Note: the PDK is modified. The flow below ran on IHP SG13G2 with a modified .lib file, in which the cells' delays, pin capacitances and power were randomly rescaled. The results are therefore not those of the original IHP SG13G2. The other PDK files (.lef, .gds, wire RC) are unchanged.

--- config.mk ---
export PLATFORM = ihp-sg13g2
export DESIGN_NAME = up_down_counter_seq
export DESIGN_NICKNAME = d
export VERILOG_FILES = /design/src/rtl/up_down_counter_seq_pkg.sv /design/src/rtl/up_down_counter_seq.sv
export SDC_FILE = /design/constraint.sdc
export NUM_CORES = 1
export LEC_CHECK = 0
export BUFFER_PORTS_ARGS = -buffer_cell sg13g2_buf_2
export CORE_AREA = 20 20 83 86
export CTS_BUF_LIST = sg13g2_buf_4 sg13g2_buf_8
export DETAILED_ROUTE_END_ITERATION = 10
export DIE_AREA = 0 0 103 106
export LIB_FILES = /design/modified/sg13g2_stdcell_typ_1p20V_25C.lib
export PLACE_DENSITY = 0.52
export SLEW_MARGIN = 20
export SYNTH_ARGS = -nofsm -noshare
export SYNTH_HDL_FRONTEND = slang
export SYNTH_SLANG_ARGS = --single-unit
--- constraint.sdc ---
create_clock -name clk -period 1.05 [get_ports clk]
set_input_delay 0.315 -clock clk [delete_from_list [all_inputs] [get_ports clk]]
set_output_delay 0.315 -clock clk [all_outputs]
set_load 0.03 [all_outputs]
--- src/rtl/up_down_counter_seq_pkg.sv ---
// Shared constants for the up/down counter command sequencer.
// Holds the opcode encoding, the FSM state type and the counter width.
package up_down_counter_seq_pkg;

  localparam int CNT_W = 4;

  localparam logic [1:0] OP_LOAD = 2'b00;
  localparam logic [1:0] OP_UP   = 2'b01;
  localparam logic [1:0] OP_DOWN = 2'b10;
  localparam logic [1:0] OP_SEEK = 2'b11;

  typedef enum logic {
    S_IDLE = 1'b0,
    S_EXEC = 1'b1
  } state_t;

endpackage

--- src/rtl/up_down_counter_seq.sv ---
// Command sequencer that drives a 4-bit up/down counter through LOAD, UP n, DOWN n and SEEK.
// While idle it reloads the counter with its own value every cycle, because the counter has no enable.
module up_down_counter_seq
  import up_down_counter_seq_pkg::*;
#(
  parameter int WIDTH = CNT_W,
  parameter int OP_W  = 2
) (
  input  logic             clk,
  input  logic             rst,
  input  logic             cmd_valid,
  input  logic [OP_W-1:0]  cmd_op,
  input  logic [WIDTH-1:0] cmd_arg,
  output logic             cmd_ready,
  input  logic             abort,
  input  logic [WIDTH-1:0] cnt_count,
  output logic             cnt_load,
  output logic             cnt_updown,
  output logic [WIDTH-1:0] cnt_data,
  output logic             busy,
  output logic             done,
  output logic             aborted
);

  state_t           state, state_d;
  logic [OP_W-1:0]  op_q, op_d;
  logic [WIDTH-1:0] arg_q, arg_d;
  logic [WIDTH-1:0] remaining, remaining_d;
  logic             done_d, aborted_d;
  logic             finish;
  logic             seek_hit;
  logic             steps_left;

  assign seek_hit   = (cnt_count == arg_q);
  assign steps_left = (remaining != '0);

  always_ff @(posedge clk or negedge rst) begin
    if (!rst) begin
      state     <= S_IDLE;
      op_q      <= '0;
      arg_q     <= '0;
      remaining <= '0;
      done      <= 1'b0;
      aborted   <= 1'b0;
    end else begin
      state     <= state_d;
      op_q      <= op_d;
      arg_q     <= arg_d;
      remaining <= remaining_d;
      done      <= done_d;
      aborted   <= aborted_d;
    end
  end

  // A step command with zero remaining finishes on its single hold cycle.
  always_comb begin
    finish = 1'b0;
    case (op_q)
      OP_LOAD: finish = 1'b1;
      OP_UP,
      OP_DOWN: finish = (remaining <= 1);
      OP_SEEK: finish = seek_hit;
      default: finish = 1'b1;
    endcase
  end

  always_comb begin
    state_d     = state;
    op_d        = op_q;
    arg_d       = arg_q;
    remaining_d = remaining;
    done_d      = 1'b0;
    aborted_d   = 1'b0;
    case (state)
      S_IDLE: begin
        if (cmd_valid) begin
          state_d     = S_EXEC;
          op_d        = cmd_op;
          arg_d       = cmd_arg;
          remaining_d = cmd_arg;
        end
      end
      S_EXEC: begin
        if (steps_left) remaining_d = remaining - 1'b1;
        if (abort) begin
          state_d   = S_IDLE;
          aborted_d = 1'b1;
        end else if (finish) begin
          state_d = S_IDLE;
          done_d  = 1'b1;
        end
      end
      default: state_d = S_IDLE;
    endcase
  end

  // Outputs depend only on registers and the registered counter value.
  always_comb begin
    cmd_ready  = 1'b0;
    busy       = 1'b0;
    cnt_load   = 1'b1;
    cnt_updown = 1'b0;
    cnt_data   = cnt_count;
    case (state)
      S_IDLE: cmd_ready = 1'b1;
      S_EXEC: begin
        busy = 1'b1;
        case (op_q)
          OP_LOAD: cnt_data = arg_q;
          OP_UP: begin
            if (steps_left) begin
              cnt_load   = 1'b0;
              cnt_updown = 1'b1;
            end
          end
          OP_DOWN: begin
            if (steps_left) cnt_load = 1'b0;
          end
          OP_SEEK: begin
            if (!seek_hit) begin
              cnt_load   = 1'b0;
              cnt_updown = 1'b1;
            end
          end
          default: cnt_data = cnt_count;
        endcase
      end
      default: cmd_ready = 1'b0;
    endcase
  end

endmodule

--- ihp-sg13g2_excerpts/config.mk ---
# Excerpt of ihp-sg13g2/config.mk
# A value set with ?= is a default, which the design's own settings replace.
export DONT_USE_CELLS += \
sg13g2_lgcp_1 \
sg13g2_sighold \
sg13g2_slgcp_1 \
sg13g2_dfrbp_2
export CORE_MARGIN ?= 17.5
export PLACE_DENSITY ?= 0.65
export MIN_ROUTING_LAYER    ?= Metal2
export MAX_ROUTING_LAYER    ?= Metal5
--- ihp-sg13g2_excerpts/tech.lef ---
# Excerpt of ihp-sg13g2/lef/sg13g2_tech.lef
LAYER Metal2
  TYPE ROUTING ;
  DIRECTION VERTICAL ;
  PITCH 0.48 ;
  WIDTH 0.20 ;
END Metal2
LAYER Metal3
  TYPE ROUTING ;
  DIRECTION HORIZONTAL ;
  PITCH 0.42 ;
  WIDTH 0.20 ;
END Metal3
LAYER Metal4
  TYPE ROUTING ;
  DIRECTION VERTICAL ;
  PITCH 0.48 ;
  WIDTH 0.20 ;
END Metal4
LAYER Metal5
  TYPE ROUTING ;
  DIRECTION HORIZONTAL ;
  PITCH 0.42 ;
  WIDTH 0.20 ;
END Metal5
# Excerpt of ihp-sg13g2/lef/sg13g2_stdcell.lef
SITE CoreSite
  CLASS CORE ;
  SIZE 0.48 BY 3.78 ;
END CoreSite
--- ihp-sg13g2_excerpts/setRC.tcl ---
# Excerpt of ihp-sg13g2/setRC.tcl
# kohm/um and pF/um, for estimates until the routed wires are extracted.
set_layer_rc -layer Metal2 -resistance 2.53519E-03 -capacitance 1.69121E-04
set_layer_rc -layer Metal3 -resistance 1.54329E-03 -capacitance 1.82832E-04
set_layer_rc -layer Metal4 -resistance 6.31424E-04 -capacitance 1.66454E-04
set_layer_rc -layer Metal5 -resistance 6.84051E-04 -capacitance 8.57431E-05
set_wire_rc -signal -resistance 2.07259E-03 -capacitance 1.73072E-04
set_wire_rc -clock -resistance 2.48603E-03 -capacitance 1.44812E-04
--- ihp-sg13g2_excerpts/modified/cells.lib ---
/* Modified .lib (not the original IHP SG13G2 values) */
/* An excerpt, not the whole library; the values are the modified ones that the flow read. It holds,
   for a selection of cell families, the type with the most total area after synthesis. Some cells
   of the worst setup path after synthesis are included. Some of that path's arcs have their delay
   table, with only the index points near the path's slews and loads. Of an arc's conditions, only
   those that set its delay on the path are kept. The other tables are samples, cut to their first
   index points. Everything else is left out. */
/* /design/modified/sg13g2_stdcell_typ_1p20V_25C.lib (modified) */
library (sg13g2_stdcell_typ_1p20V_25C) {
  delay_model : table_lookup;
  capacitive_load_unit (1,pf);
  leakage_power_unit : "1pW";
  time_unit : "1ns";
  voltage_unit : "1V";
  nom_voltage : 1.2;
  power_lut_template (POWER_7x7ds1) {
    variable_1 : input_transition_time;
    variable_2 : total_output_net_capacitance;
  }
  lu_table_template (TIMING_DELAY_7x7ds1) {
    variable_1 : input_net_transition;
    variable_2 : total_output_net_capacitance;
  }
  power_lut_template (passive_POWER_7x1ds1) {
    variable_1 : input_transition_time;
  }
  cell (sg13g2_a21oi_1) {
    area : 9.072;
    cell_leakage_power : 109.898;
    pin (Y) {
      direction : "output";
      function : "!((A1*A2)+B1)";
      max_capacitance : 0.3;
      timing () {
        related_pin : "A1";
        timing_sense : negative_unate;
        timing_type : combinational;
        cell_rise (TIMING_DELAY_7x7ds1) {
          index_1 ("0.0186, 0.0966, 0.174");
          index_2 ("0.001, 0.0234, 0.039");
          values ( \
            "0.0295534, 0.112583, 0.169304", \
            "0.0457681, 0.133032, 0.19002", \
            "0.0546441, 0.150225, 0.207938" \
          );
        }
      }
    }
    pin (A1) {
      direction : "input";
      capacitance : 0.00373726;
    }
    pin (A2) {
      direction : "input";
      capacitance : 0.00378137;
    }
    pin (B1) {
      direction : "input";
      capacitance : 0.00356908;
    }
  }
  cell (sg13g2_and2_1) {
    area : 9.072;
    cell_leakage_power : 188.526;
    pin (X) {
      direction : "output";
      function : "(A*B)";
      max_capacitance : 0.3;
      timing () {
        related_pin : "A";
        timing_sense : positive_unate;
        timing_type : combinational;
        cell_rise (TIMING_DELAY_7x7ds1) {
          index_1 ("0.0186, 0.0966, 0.174");
          index_2 ("0.001, 0.0234, 0.039");
          values ( \
            "0.0702754, 0.143187, 0.189512", \
            "0.104396, 0.17834, 0.224584", \
            "0.126788, 0.201607, 0.248091" \
          );
        }
      }
    }
    pin (A) {
      direction : "input";
      capacitance : 0.00361044;
    }
    pin (B) {
      direction : "input";
      capacitance : 0.00360129;
    }
  }
  cell (sg13g2_dfrbpq_1) {
    area : 48.9888;
    cell_leakage_power : 454.359;
    pin (Q) {
      direction : "output";
      function : "IQ";
      max_capacitance : 0.3;
      timing () {
        related_pin : "CLK";
        timing_sense : non_unate;
        timing_type : rising_edge;
        cell_rise (TIMING_DELAY_7x7ds1) {
          index_1 ("0.0186, 0.0966");
          index_2 ("0.001, 0.0234");
          values ( \
            "0.146933, 0.208263", \
            "0.18225, 0.24412" \
          );
        }
      }
    }
    pin (CLK) {
      direction : "input";
      capacitance : 0.00390525;
      internal_power () {
        rise_power (passive_POWER_7x1ds1) {
          index_1 ("0.0186, 0.0966");
          values ( \
            "0.0109363, 0.0105539" \
          );
        }
      }
    }
    pin (D) {
      direction : "input";
      capacitance : 0.00200166;
    }
    pin (RESET_B) {
      direction : "input";
      capacitance : 0.00717219;
    }
    ff (IQ,IQN) {
      clear : "RESET_B'";
      clocked_on : "CLK";
      next_state : "D";
    }
  }
  cell (sg13g2_inv_2) {
    area : 7.2576;
    cell_leakage_power : 122.177;
    pin (Y) {
      direction : "output";
      function : "!(A)";
      max_capacitance : 0.6;
      timing () {
        related_pin : "A";
        timing_sense : negative_unate;
        timing_type : combinational;
        cell_rise (TIMING_DELAY_7x7ds1) {
          index_1 ("0.0186, 0.0966, 0.174");
          index_2 ("0.001, 0.0468, 0.078");
          values ( \
            "0.0148419, 0.0699707, 0.105866", \
            "0.0279407, 0.105174, 0.142509", \
            "0.034301, 0.132887, 0.174702" \
          );
        }
      }
    }
    pin (A) {
      direction : "input";
      capacitance : 0.00652611;
    }
  }
  cell (sg13g2_mux2_1) {
    area : 18.144;
    cell_leakage_power : 280.826;
    pin (X) {
      direction : "output";
      function : "(!S*A0)+(S*A1)";
      max_capacitance : 0.3;
      timing () {
        related_pin : "A0";
        timing_sense : positive_unate;
        timing_type : combinational;
        cell_rise (TIMING_DELAY_7x7ds1) {
          index_1 ("0.0186, 0.0966, 0.174");
          index_2 ("0.001, 0.0234");
          values ( \
            "0.0668757, 0.126655", \
            "0.0969375, 0.156998", \
            "0.117394, 0.178211" \
          );
        }
      }
      internal_power () {
        related_pin : "S";
        rise_power (POWER_7x7ds1) {
          index_1 ("0.0186, 0.0966, 0.174");
          index_2 ("0.001, 0.0234, 0.039");
          values ( \
            "0.00998445, 0.0104031, 0.0104334", \
            "0.00988397, 0.0102814, 0.0103456", \
            "0.00984965, 0.0101692, 0.010237" \
          );
        }
      }
    }
    pin (A0) {
      direction : "input";
      capacitance : 0.00280836;
    }
    pin (A1) {
      direction : "input";
      capacitance : 0.00291346;
    }
    pin (S) {
      direction : "input";
      capacitance : 0.00510081;
    }
  }
  cell (sg13g2_nand2b_1) {
    area : 9.072;
    cell_leakage_power : 133.763;
    pin (Y) {
      direction : "output";
      function : "!(!A_N*B)";
      max_capacitance : 0.3;
    }
    pin (A_N) {
      direction : "input";
      capacitance : 0.00217491;
    }
    pin (B) {
      direction : "input";
      capacitance : 0.00293461;
    }
  }
  cell (sg13g2_nand4_1) {
    area : 10.8864;
    pin (Y) {
      direction : "output";
      function : "!(A*B*C*D)";
      max_capacitance : 0.3;
      timing () {
        related_pin : "D";
        timing_sense : negative_unate;
        timing_type : combinational;
        cell_rise (TIMING_DELAY_7x7ds1) {
          index_1 ("0.0966, 0.174");
          index_2 ("0.001, 0.0234, 0.039");
          values ( \
            "0.0689301, 0.146836, 0.192332", \
            "0.0893072, 0.184014, 0.233482" \
          );
        }
        cell_fall (TIMING_DELAY_7x7ds1) {
          index_1 ("0.0186, 0.0966");
          index_2 ("0.001, 0.0234, 0.039");
          values ( \
            "0.0846154, 0.266108, 0.391108", \
            "0.11097, 0.295785, 0.421153" \
          );
        }
      }
    }
    pin (A) {
      direction : "input";
      capacitance : 0.0027849;
    }
    pin (B) {
      direction : "input";
      capacitance : 0.00292003;
    }
    pin (C) {
      direction : "input";
      capacitance : 0.0029382;
    }
    pin (D) {
      direction : "input";
      capacitance : 0.00290936;
    }
  }
  cell (sg13g2_nor2b_1) {
    area : 9.072;
    cell_leakage_power : 121.14;
    pin (Y) {
      direction : "output";
      function : "!(A+!B_N)";
      max_capacitance : 0.3;
      timing () {
        related_pin : "B_N";
        timing_sense : positive_unate;
        timing_type : combinational;
        cell_rise (TIMING_DELAY_7x7ds1) {
          index_1 ("0.0186, 0.0966, 0.174");
          index_2 ("0.0234, 0.039");
          values ( \
            "0.158495, 0.228535", \
            "0.184848, 0.255104", \
            "0.201806, 0.272036" \
          );
        }
      }
      internal_power () {
        related_pin : "B_N";
        rise_power (POWER_7x7ds1) {
          index_1 ("0.0186, 0.0966, 0.174");
          index_2 ("0.001, 0.0234, 0.039");
          values ( \
            "0.00593754, 0.00616515, 0.0061489", \
            "0.00580196, 0.0060933, 0.00622079", \
            "0.00575658, 0.00602417, 0.00603346" \
          );
        }
      }
    }
    pin (A) {
      direction : "input";
      capacitance : 0.00359588;
    }
    pin (B_N) {
      direction : "input";
      capacitance : 0.00278709;
    }
  }
  cell (sg13g2_o21ai_1) {
    area : 9.072;
    cell_leakage_power : 87.3816;
    pin (Y) {
      direction : "output";
      function : "!((A1+A2)*B1)";
      max_capacitance : 0.3;
      timing () {
        related_pin : "A1";
        timing_sense : negative_unate;
        timing_type : combinational;
        cell_rise (TIMING_DELAY_7x7ds1) {
          index_1 ("0.0186, 0.0966");
          index_2 ("0.001, 0.0234, 0.039");
          values ( \
            "0.0681783, 0.2281, 0.337604", \
            "0.0972553, 0.261153, 0.370945" \
          );
        }
      }
    }
    pin (A1) {
      direction : "input";
      capacitance : 0.00313554;
    }
    pin (A2) {
      direction : "input";
      capacitance : 0.00310676;
    }
    pin (B1) {
      direction : "input";
      capacitance : 0.00298496;
    }
  }
  cell (sg13g2_or3_2) {
    area : 14.5152;
    cell_leakage_power : 148.235;
    pin (X) {
      direction : "output";
      function : "(A+B+C)";
      max_capacitance : 0.6;
      timing () {
        related_pin : "A";
        timing_sense : positive_unate;
        timing_type : combinational;
        cell_rise (TIMING_DELAY_7x7ds1) {
          index_1 ("0.0186, 0.0966");
          index_2 ("0.001, 0.0468, 0.078");
          values ( \
            "0.0908518, 0.180714, 0.234305", \
            "0.144259, 0.234983, 0.288419" \
          );
        }
      }
    }
    pin (A) {
      direction : "input";
      capacitance : 0.00253398;
    }
    pin (B) {
      direction : "input";
      capacitance : 0.00247111;
    }
    pin (C) {
      direction : "input";
      capacitance : 0.00234878;
    }
  }
  cell (sg13g2_xnor2_1) {
    area : 14.5152;
    cell_leakage_power : 222.034;
    pin (Y) {
      direction : "output";
      function : "!(A^B)";
      max_capacitance : 0.3;
      timing () {
        related_pin : "A";
        timing_sense : positive_unate;
        timing_type : combinational;
        when : "B";
        cell_rise (TIMING_DELAY_7x7ds1) {
          index_1 ("0.0186, 0.0966, 0.174");
          index_2 ("0.001, 0.0234, 0.039");
          values ( \
            "0.0692786, 0.133858, 0.174954", \
            "0.0987145, 0.164229, 0.205528", \
            "0.11885, 0.18542, 0.226878" \
          );
        }
      }
    }
    pin (A) {
      direction : "input";
      capacitance : 0.00567801;
    }
    pin (B) {
      direction : "input";
      capacitance : 0.00513919;
    }
  }
}
The following results are with the modified .lib, not the original.
# After elaboration in Yosys (flattened, before gate mapping)
# Index checks and enable logic that the tools add are counted.
[word_totals]
input_bits = 14
reg_bits = 13
[classes]
muxes = 25
magnitude_cmp = 1
eq_ne = 6
bitwise_logic = 1
n_reduce_logical = 5
addsub = 1
[ops]
columns = ["operator", "n"]
rows = [
  ["1-bit 2-to-1 mux", 16],
  ["4-bit 2-to-1 mux", 4],
  ["4-bit case mux with 2 select lines", 1],
  ["1-bit case mux with 2 select lines", 3],
  ["2-bit equality test, second input constant", 2],
  ["4-bit equality test", 1],
  ["4-bit by 1-bit less-or-equal comparator with 1-bit output, second input constant", 1],
  ["2-bit AND reduction", 2],
  ["4-bit nonzero test", 1],
  ["4-bit by 1-bit subtractor with 4-bit output, second input constant", 1],
  ["1-bit case mux with 3 select lines", 1],
  ["2-bit by 1-bit equality test with 1-bit output, second input constant", 1],
  ["2-bit logical NOT", 1],
  ["2-bit by 1-bit != test with 1-bit output, second input constant", 1],
  ["2-bit != test, second input constant", 1],
  ["2-bit OR reduction", 1],
  ["1-bit NOT", 1],
]

# Depth between registers and ports, before layout
[depth]
depth_word = 6
depth_mapped = 4
ltp_nobuf = 4

# Worst setup path after synthesis
# OpenSTA, ideal clock, no wires.
[synth_timing]
path_kind = "input port to output port"
from = "input port cnt_count[2]"
to = "output port cnt_load"
arrival_time_ns = 0.825
path_slack_ns = -0.090
path_stages = 4
t_required_ns = 0.735
path_buffers = 0
cell_sequence = "xnor2_1 > nand4_1 > nand4_1 > nor2b_1"
[synth_via]
elab_chain_cells = 4
[synth_rtl]
columns = ["element", "line_no", "rtl"]
rows = [
  ["from (decl)", "up_down_counter_seq.sv:16", "input logic [WIDTH-1:0] cnt_count,"],
  ["4-bit equality test", "up_down_counter_seq.sv:34", "assign seek_hit = (cnt_count == arg_q);"],
  ["1-bit 2-to-1 mux", "up_down_counter_seq.sv:120", "if (!seek_hit) begin"],
  ["1-bit case mux with 2 select lines", "up_down_counter_seq.sv:108", "case (op_q)"],
  ["1-bit 2-to-1 mux", "up_down_counter_seq.sv:104", "case (state)"],
  ["to (decl)", "up_down_counter_seq.sv:17", "output logic cnt_load,"],
]
# No other way between the ends.

# Worst setup path after layout
[layout_timing]
from = "register remaining[3]"
to = "output port cnt_updown"
[layout_via]
elab_chain_cells = 4
[layout_rtl]
columns = ["element", "line_no", "rtl"]
rows = [
  ["from (decl)", "up_down_counter_seq.sv:28", "logic [WIDTH-1:0] remaining, remaining_d;"],
  ["from (signal assigned)", "up_down_counter_seq.sv:49", "remaining <= remaining_d;"],
  ["4-bit nonzero test", "up_down_counter_seq.sv:35", "assign steps_left = (remaining != '0);"],
  ["1-bit 2-to-1 mux", "up_down_counter_seq.sv:111", "if (steps_left) begin"],
  ["1-bit case mux with 2 select lines", "up_down_counter_seq.sv:108", ""],
  ["1-bit 2-to-1 mux", "up_down_counter_seq.sv:104", ""],
  ["to (decl)", "up_down_counter_seq.sv:18", "output logic cnt_updown,"],
]
# No other way between the ends.

# The excerpt's cells in the synthesized netlist
[synth_cells_by_type]
columns = ["lib_cell", "n", "area_um2"]
rows = [
  ["dfrbpq_1", 13, 636.9],
  ["mux2_1", 10, 181.4],
  ["nor2b_1", 7, 63.5],
  ["xnor2_1", 4, 58.1],
  ["o21ai_1", 6, 54.4],
  ["a21oi_1", 5, 45.4],
  ["nand2b_1", 3, 27.2],
  ["nand4_1", 2, 21.8],
  ["and2_1", 2, 18.1],
  ["or3_2", 1, 14.5],
  ["inv_2", 1, 7.3],
  ["other types (7)", 12, 114.2],
  ["all cells", 66, 1242.8],
]

# Slew, load and delay along the worst setup path after synthesis
# OpenSTA, ideal clock, no wires.
[synth_path_start]
path_kind = "input port to output port"
input_arrival_ns = 0.3150
[synth_arcs]
columns = ["lib_cell", "pins", "edges", "input_slew_ns", "load_cap_pF", "cell_delay_ns"]
rows = [
  ["xnor2_1", "A -> Y", "rise -> rise", 0.0000, 0.0030, 0.0681],
  ["nand4_1", "D -> Y", "rise -> fall", 0.0577, 0.0067, 0.1442],
  ["nand4_1", "D -> Y", "fall -> rise", 0.1164, 0.0059, 0.0921],
  ["nor2b_1", "B_N -> Y", "rise -> rise", 0.0702, 0.0300, 0.2056],
]
[synth_path_end]
arrival_time_ns = 0.8250
t_required_ns = 0.7350
path_slack_ns = -0.0900

The following results are with the modified .lib, not the original.
==> impl_metrics.tcl <==
set metrics [dict create \
    relSlewSlack_pct 91.6 \
    vias 604 \
    power_density_nw_per_um2 1190 \
    synthMuxAreaShare_pct 14.6 \
    worstPathCellList "or3_1, o21ai_1, o21ai_1, buf_2" \
    drc 0 \
    drive_above_1_share_pct 33.3 \
    io_pins 24 \
    crit_top_cell "o21ai_1" \
    worstSetupPathType "reg -> out" \
    path_delay_family "compound AO/OA/AOI/OAI gates" \
    grt_pass1_wl_mm 4.21 \
    start_util_pct 32.9 \
    pre_cts_ws_ns -0.193 \
    finalHoldViolCount 0 \
    grt.overflow.total 0 \
    end_kind "primary output" \
    nNetsFinal 129 \
    synth_comb_area_leader "simple AND/OR/NAND/NOR gates" \
    die_x_um 103 \
    max_freq_ghz 0.817 \
    period_needed_ns 1.22 \
    drv_cap 0 \
    die_h_um 106 \
    drtIter0Drc 18 \
    antenna_found_initial 0 \
    ir_worst_vdd_uv 14600 \
    synth_compound_area_share_pct 10.6 \
    drtAntennaViolNets 0 \
    dr.pass1.iters 3 \
    hold_class "in -> reg" \
    synth_area_per_cell_um2 18.8 \
    cts_sinks 13 \
    grt_use_total_pct 3.63 \
    syn_to_final_growth_pct 43.2 \
    cts_max_level 1 \
    finalCritPeriodShare_pct 117 \
    finalSetupViolations 6 \
    cp_slowest_cell "or3_1" \
    wl_per_cell_um 23.6 \
    yosysSeqAreaShare_pct 51.2 \
    synth-xor-area-share_pct 4.67 \
    core_area_um2 3770 \
    clk_pin_slew_ns 0.05 \
    violations "setup timing" \
    drv_fanout 0 \
    slew_viol_final 0 \
    cts_tree "done" \
    die_area_um2 10900 \
    wl_mm 2.69 \
    status "finished, violations left" \
    tapCellCount 0 \
    numCtsBuffers 3 \
    synth_fp_nets 80 \
    viasPerCell 5.30 \
    postCtsHoldBufs 0 \
    worstPathRequired_ns 0.73 \
    power.leakage_uw 0.110 \
    ys_types 18 \
    netlist_instances 66 \
    final_core_util_pct 47.2 \
    cts.root.buffer_cell "buf_4" \
    yosys.area_share.simple_pct 17.8 \
    io_buffers 23 \
    crit_buf_inv 1 \
    max_stage_delay_ns 0.21 \
    hpwl_mm 2.04 \
    routabilityCongestion 0.495 \
    grt_start_max_net_pins 9 \
    skew_ns 0.00212 \
    clkLatencyLatePin_ns 0.15 \
    finalSetupTns_ns -0.351 \
    diodes 0 \
    worst_pin_slew_ns 0.210 \
    ys_ff_latch 13 \
    grt_pass1_vias 665 \
    cp-start-kind "flip-flop" \
    setup_ws_ns -0.174 \
    rsz0062_at_grt "yes" \
    row_count 16 \
    fin_total_pwr_uw 2110 \
    syn_area_um2 1240 \
    cp_max_fo 2 \
    ys_warn_count 1 \
    arrival_ns 0.91 \
    clockBufferDepth 2 \
]
-- through the flow --
stage	instances	hold slack, ns	area, µm²
finish	114	0.313	1780
global route	114	0.311	1780
CTS	109	0.309	1710
detailed placement	101	0.317	1550
global placement	101	0.315	1550
floorplan	66	0.256	1250
-- timing repair --
action	4_1_cts	5_1_grt
resized for setup	9	4
pin swaps	2	3
endpoints found under the setup margin	6	6
setup buffers	4	5
-- state kept, by name, indices dropped and copies added, names as in the netlist --
| signal | count |
|---|---|
| aborted | 1 |
| arg_q | 4 |
| done | 1 |
| op_q | 2 |
| remaining | 4 |
| state | 1 |
-- logic make-up after synthesis --
family | Yosys count
AND/OR/NAND/NOR | 23
multiplexers | 10
buffers and inverters | 2
XOR/XNOR | 4
flip-flops | 13
AO/OA/AOI/OAI | 14
-- per-layer routing --
| layer | wire, µm | vias to the layer above | global-route usage, % |
|---|---|---|---|
| Metal1 | - | 343 | - |
| Metal4 | 0 | 0 | 0 |
| Metal5 | 0 | - | 0 |
| Metal3 | 1190 | 0 | 6.06 |
| Metal2 | 1500 | 261 | 8.87 |
-- worst reg2reg max path: cells and delay by family (launching register included) --
family / cells / stage delay (ns)
AOI/OAI and AO/OA: 1 / 0.06
and+or+nand+nor: 2 / 0.26
DFF: 1 / 0.18
xor gates and xnor gates: 1 / 0.09
buffers and inverters: 1 / 0.09
-- cells in the mapped netlist (all sizes together) --
library cell / count / area [µm²]
nand2b: 3 / 27.2
nand2: 4 / 32.7
nor3: 1 / 16.3
or3: 2 / 27.2
a21oi: 5 / 45.4
a22oi: 3 / 32.5
inv: 2 / 12.7
o21ai: 6 / 54.4
nor2b: 7 / 63.5
nand4: 2 / 21.8
xnor2: 4 / 58.1
nor2: 2 / 14.5
dfrbpq: 13 / 637
mux2: 10 / 181
and2: 2 / 18.1
-- area by class of cell --
class	instances	area, µm²
multi-input cells	51	597
clock buffers	3	43.5
repair buffers	44	479
clock inverters	1	5.44
fillers	235	1990
flip-flops and latches	13	642
inverters	2	12.7
-- layout by cell type, fill, tap and decap left out, types with 4 or more instances in the layout --
master	Yosys	final
a21oi_1	5	5
buf_1	0	17
buf_2	0	19
buf_4	0	6
buf_8	0	4
dfrbpq_1	13	10
mux2_1	10	10
nor2b_1	7	6
o21ai_1	6	6
xnor2_1	4	4
-- worst paths after layout --
kind                           endpoint  slack [ns]  depth (start not counted)         start
setup / recovery             cnt_updown       -0.17                          4  remaining[3]
hold / removal                  aborted        0.31                          2         abort
setup reg to reg                   done        0.26                          5      arg_q[2]
hold reg to reg                 op_q[1]        0.33                          1       op_q[1]
max in group asynchronous      arg_q[0]        0.48                          2           rst
min in group asynchronous  remaining[2]        0.38                          1           rst
-- power by group --
group | switching [µW] | internal, µW
Sequential | 90.9 | 919
Clock | 128 | 95.2
Combinational | 436 | 441
Total | 654 | 1460
No activity file was read; power rests on OpenSTA's default activity.
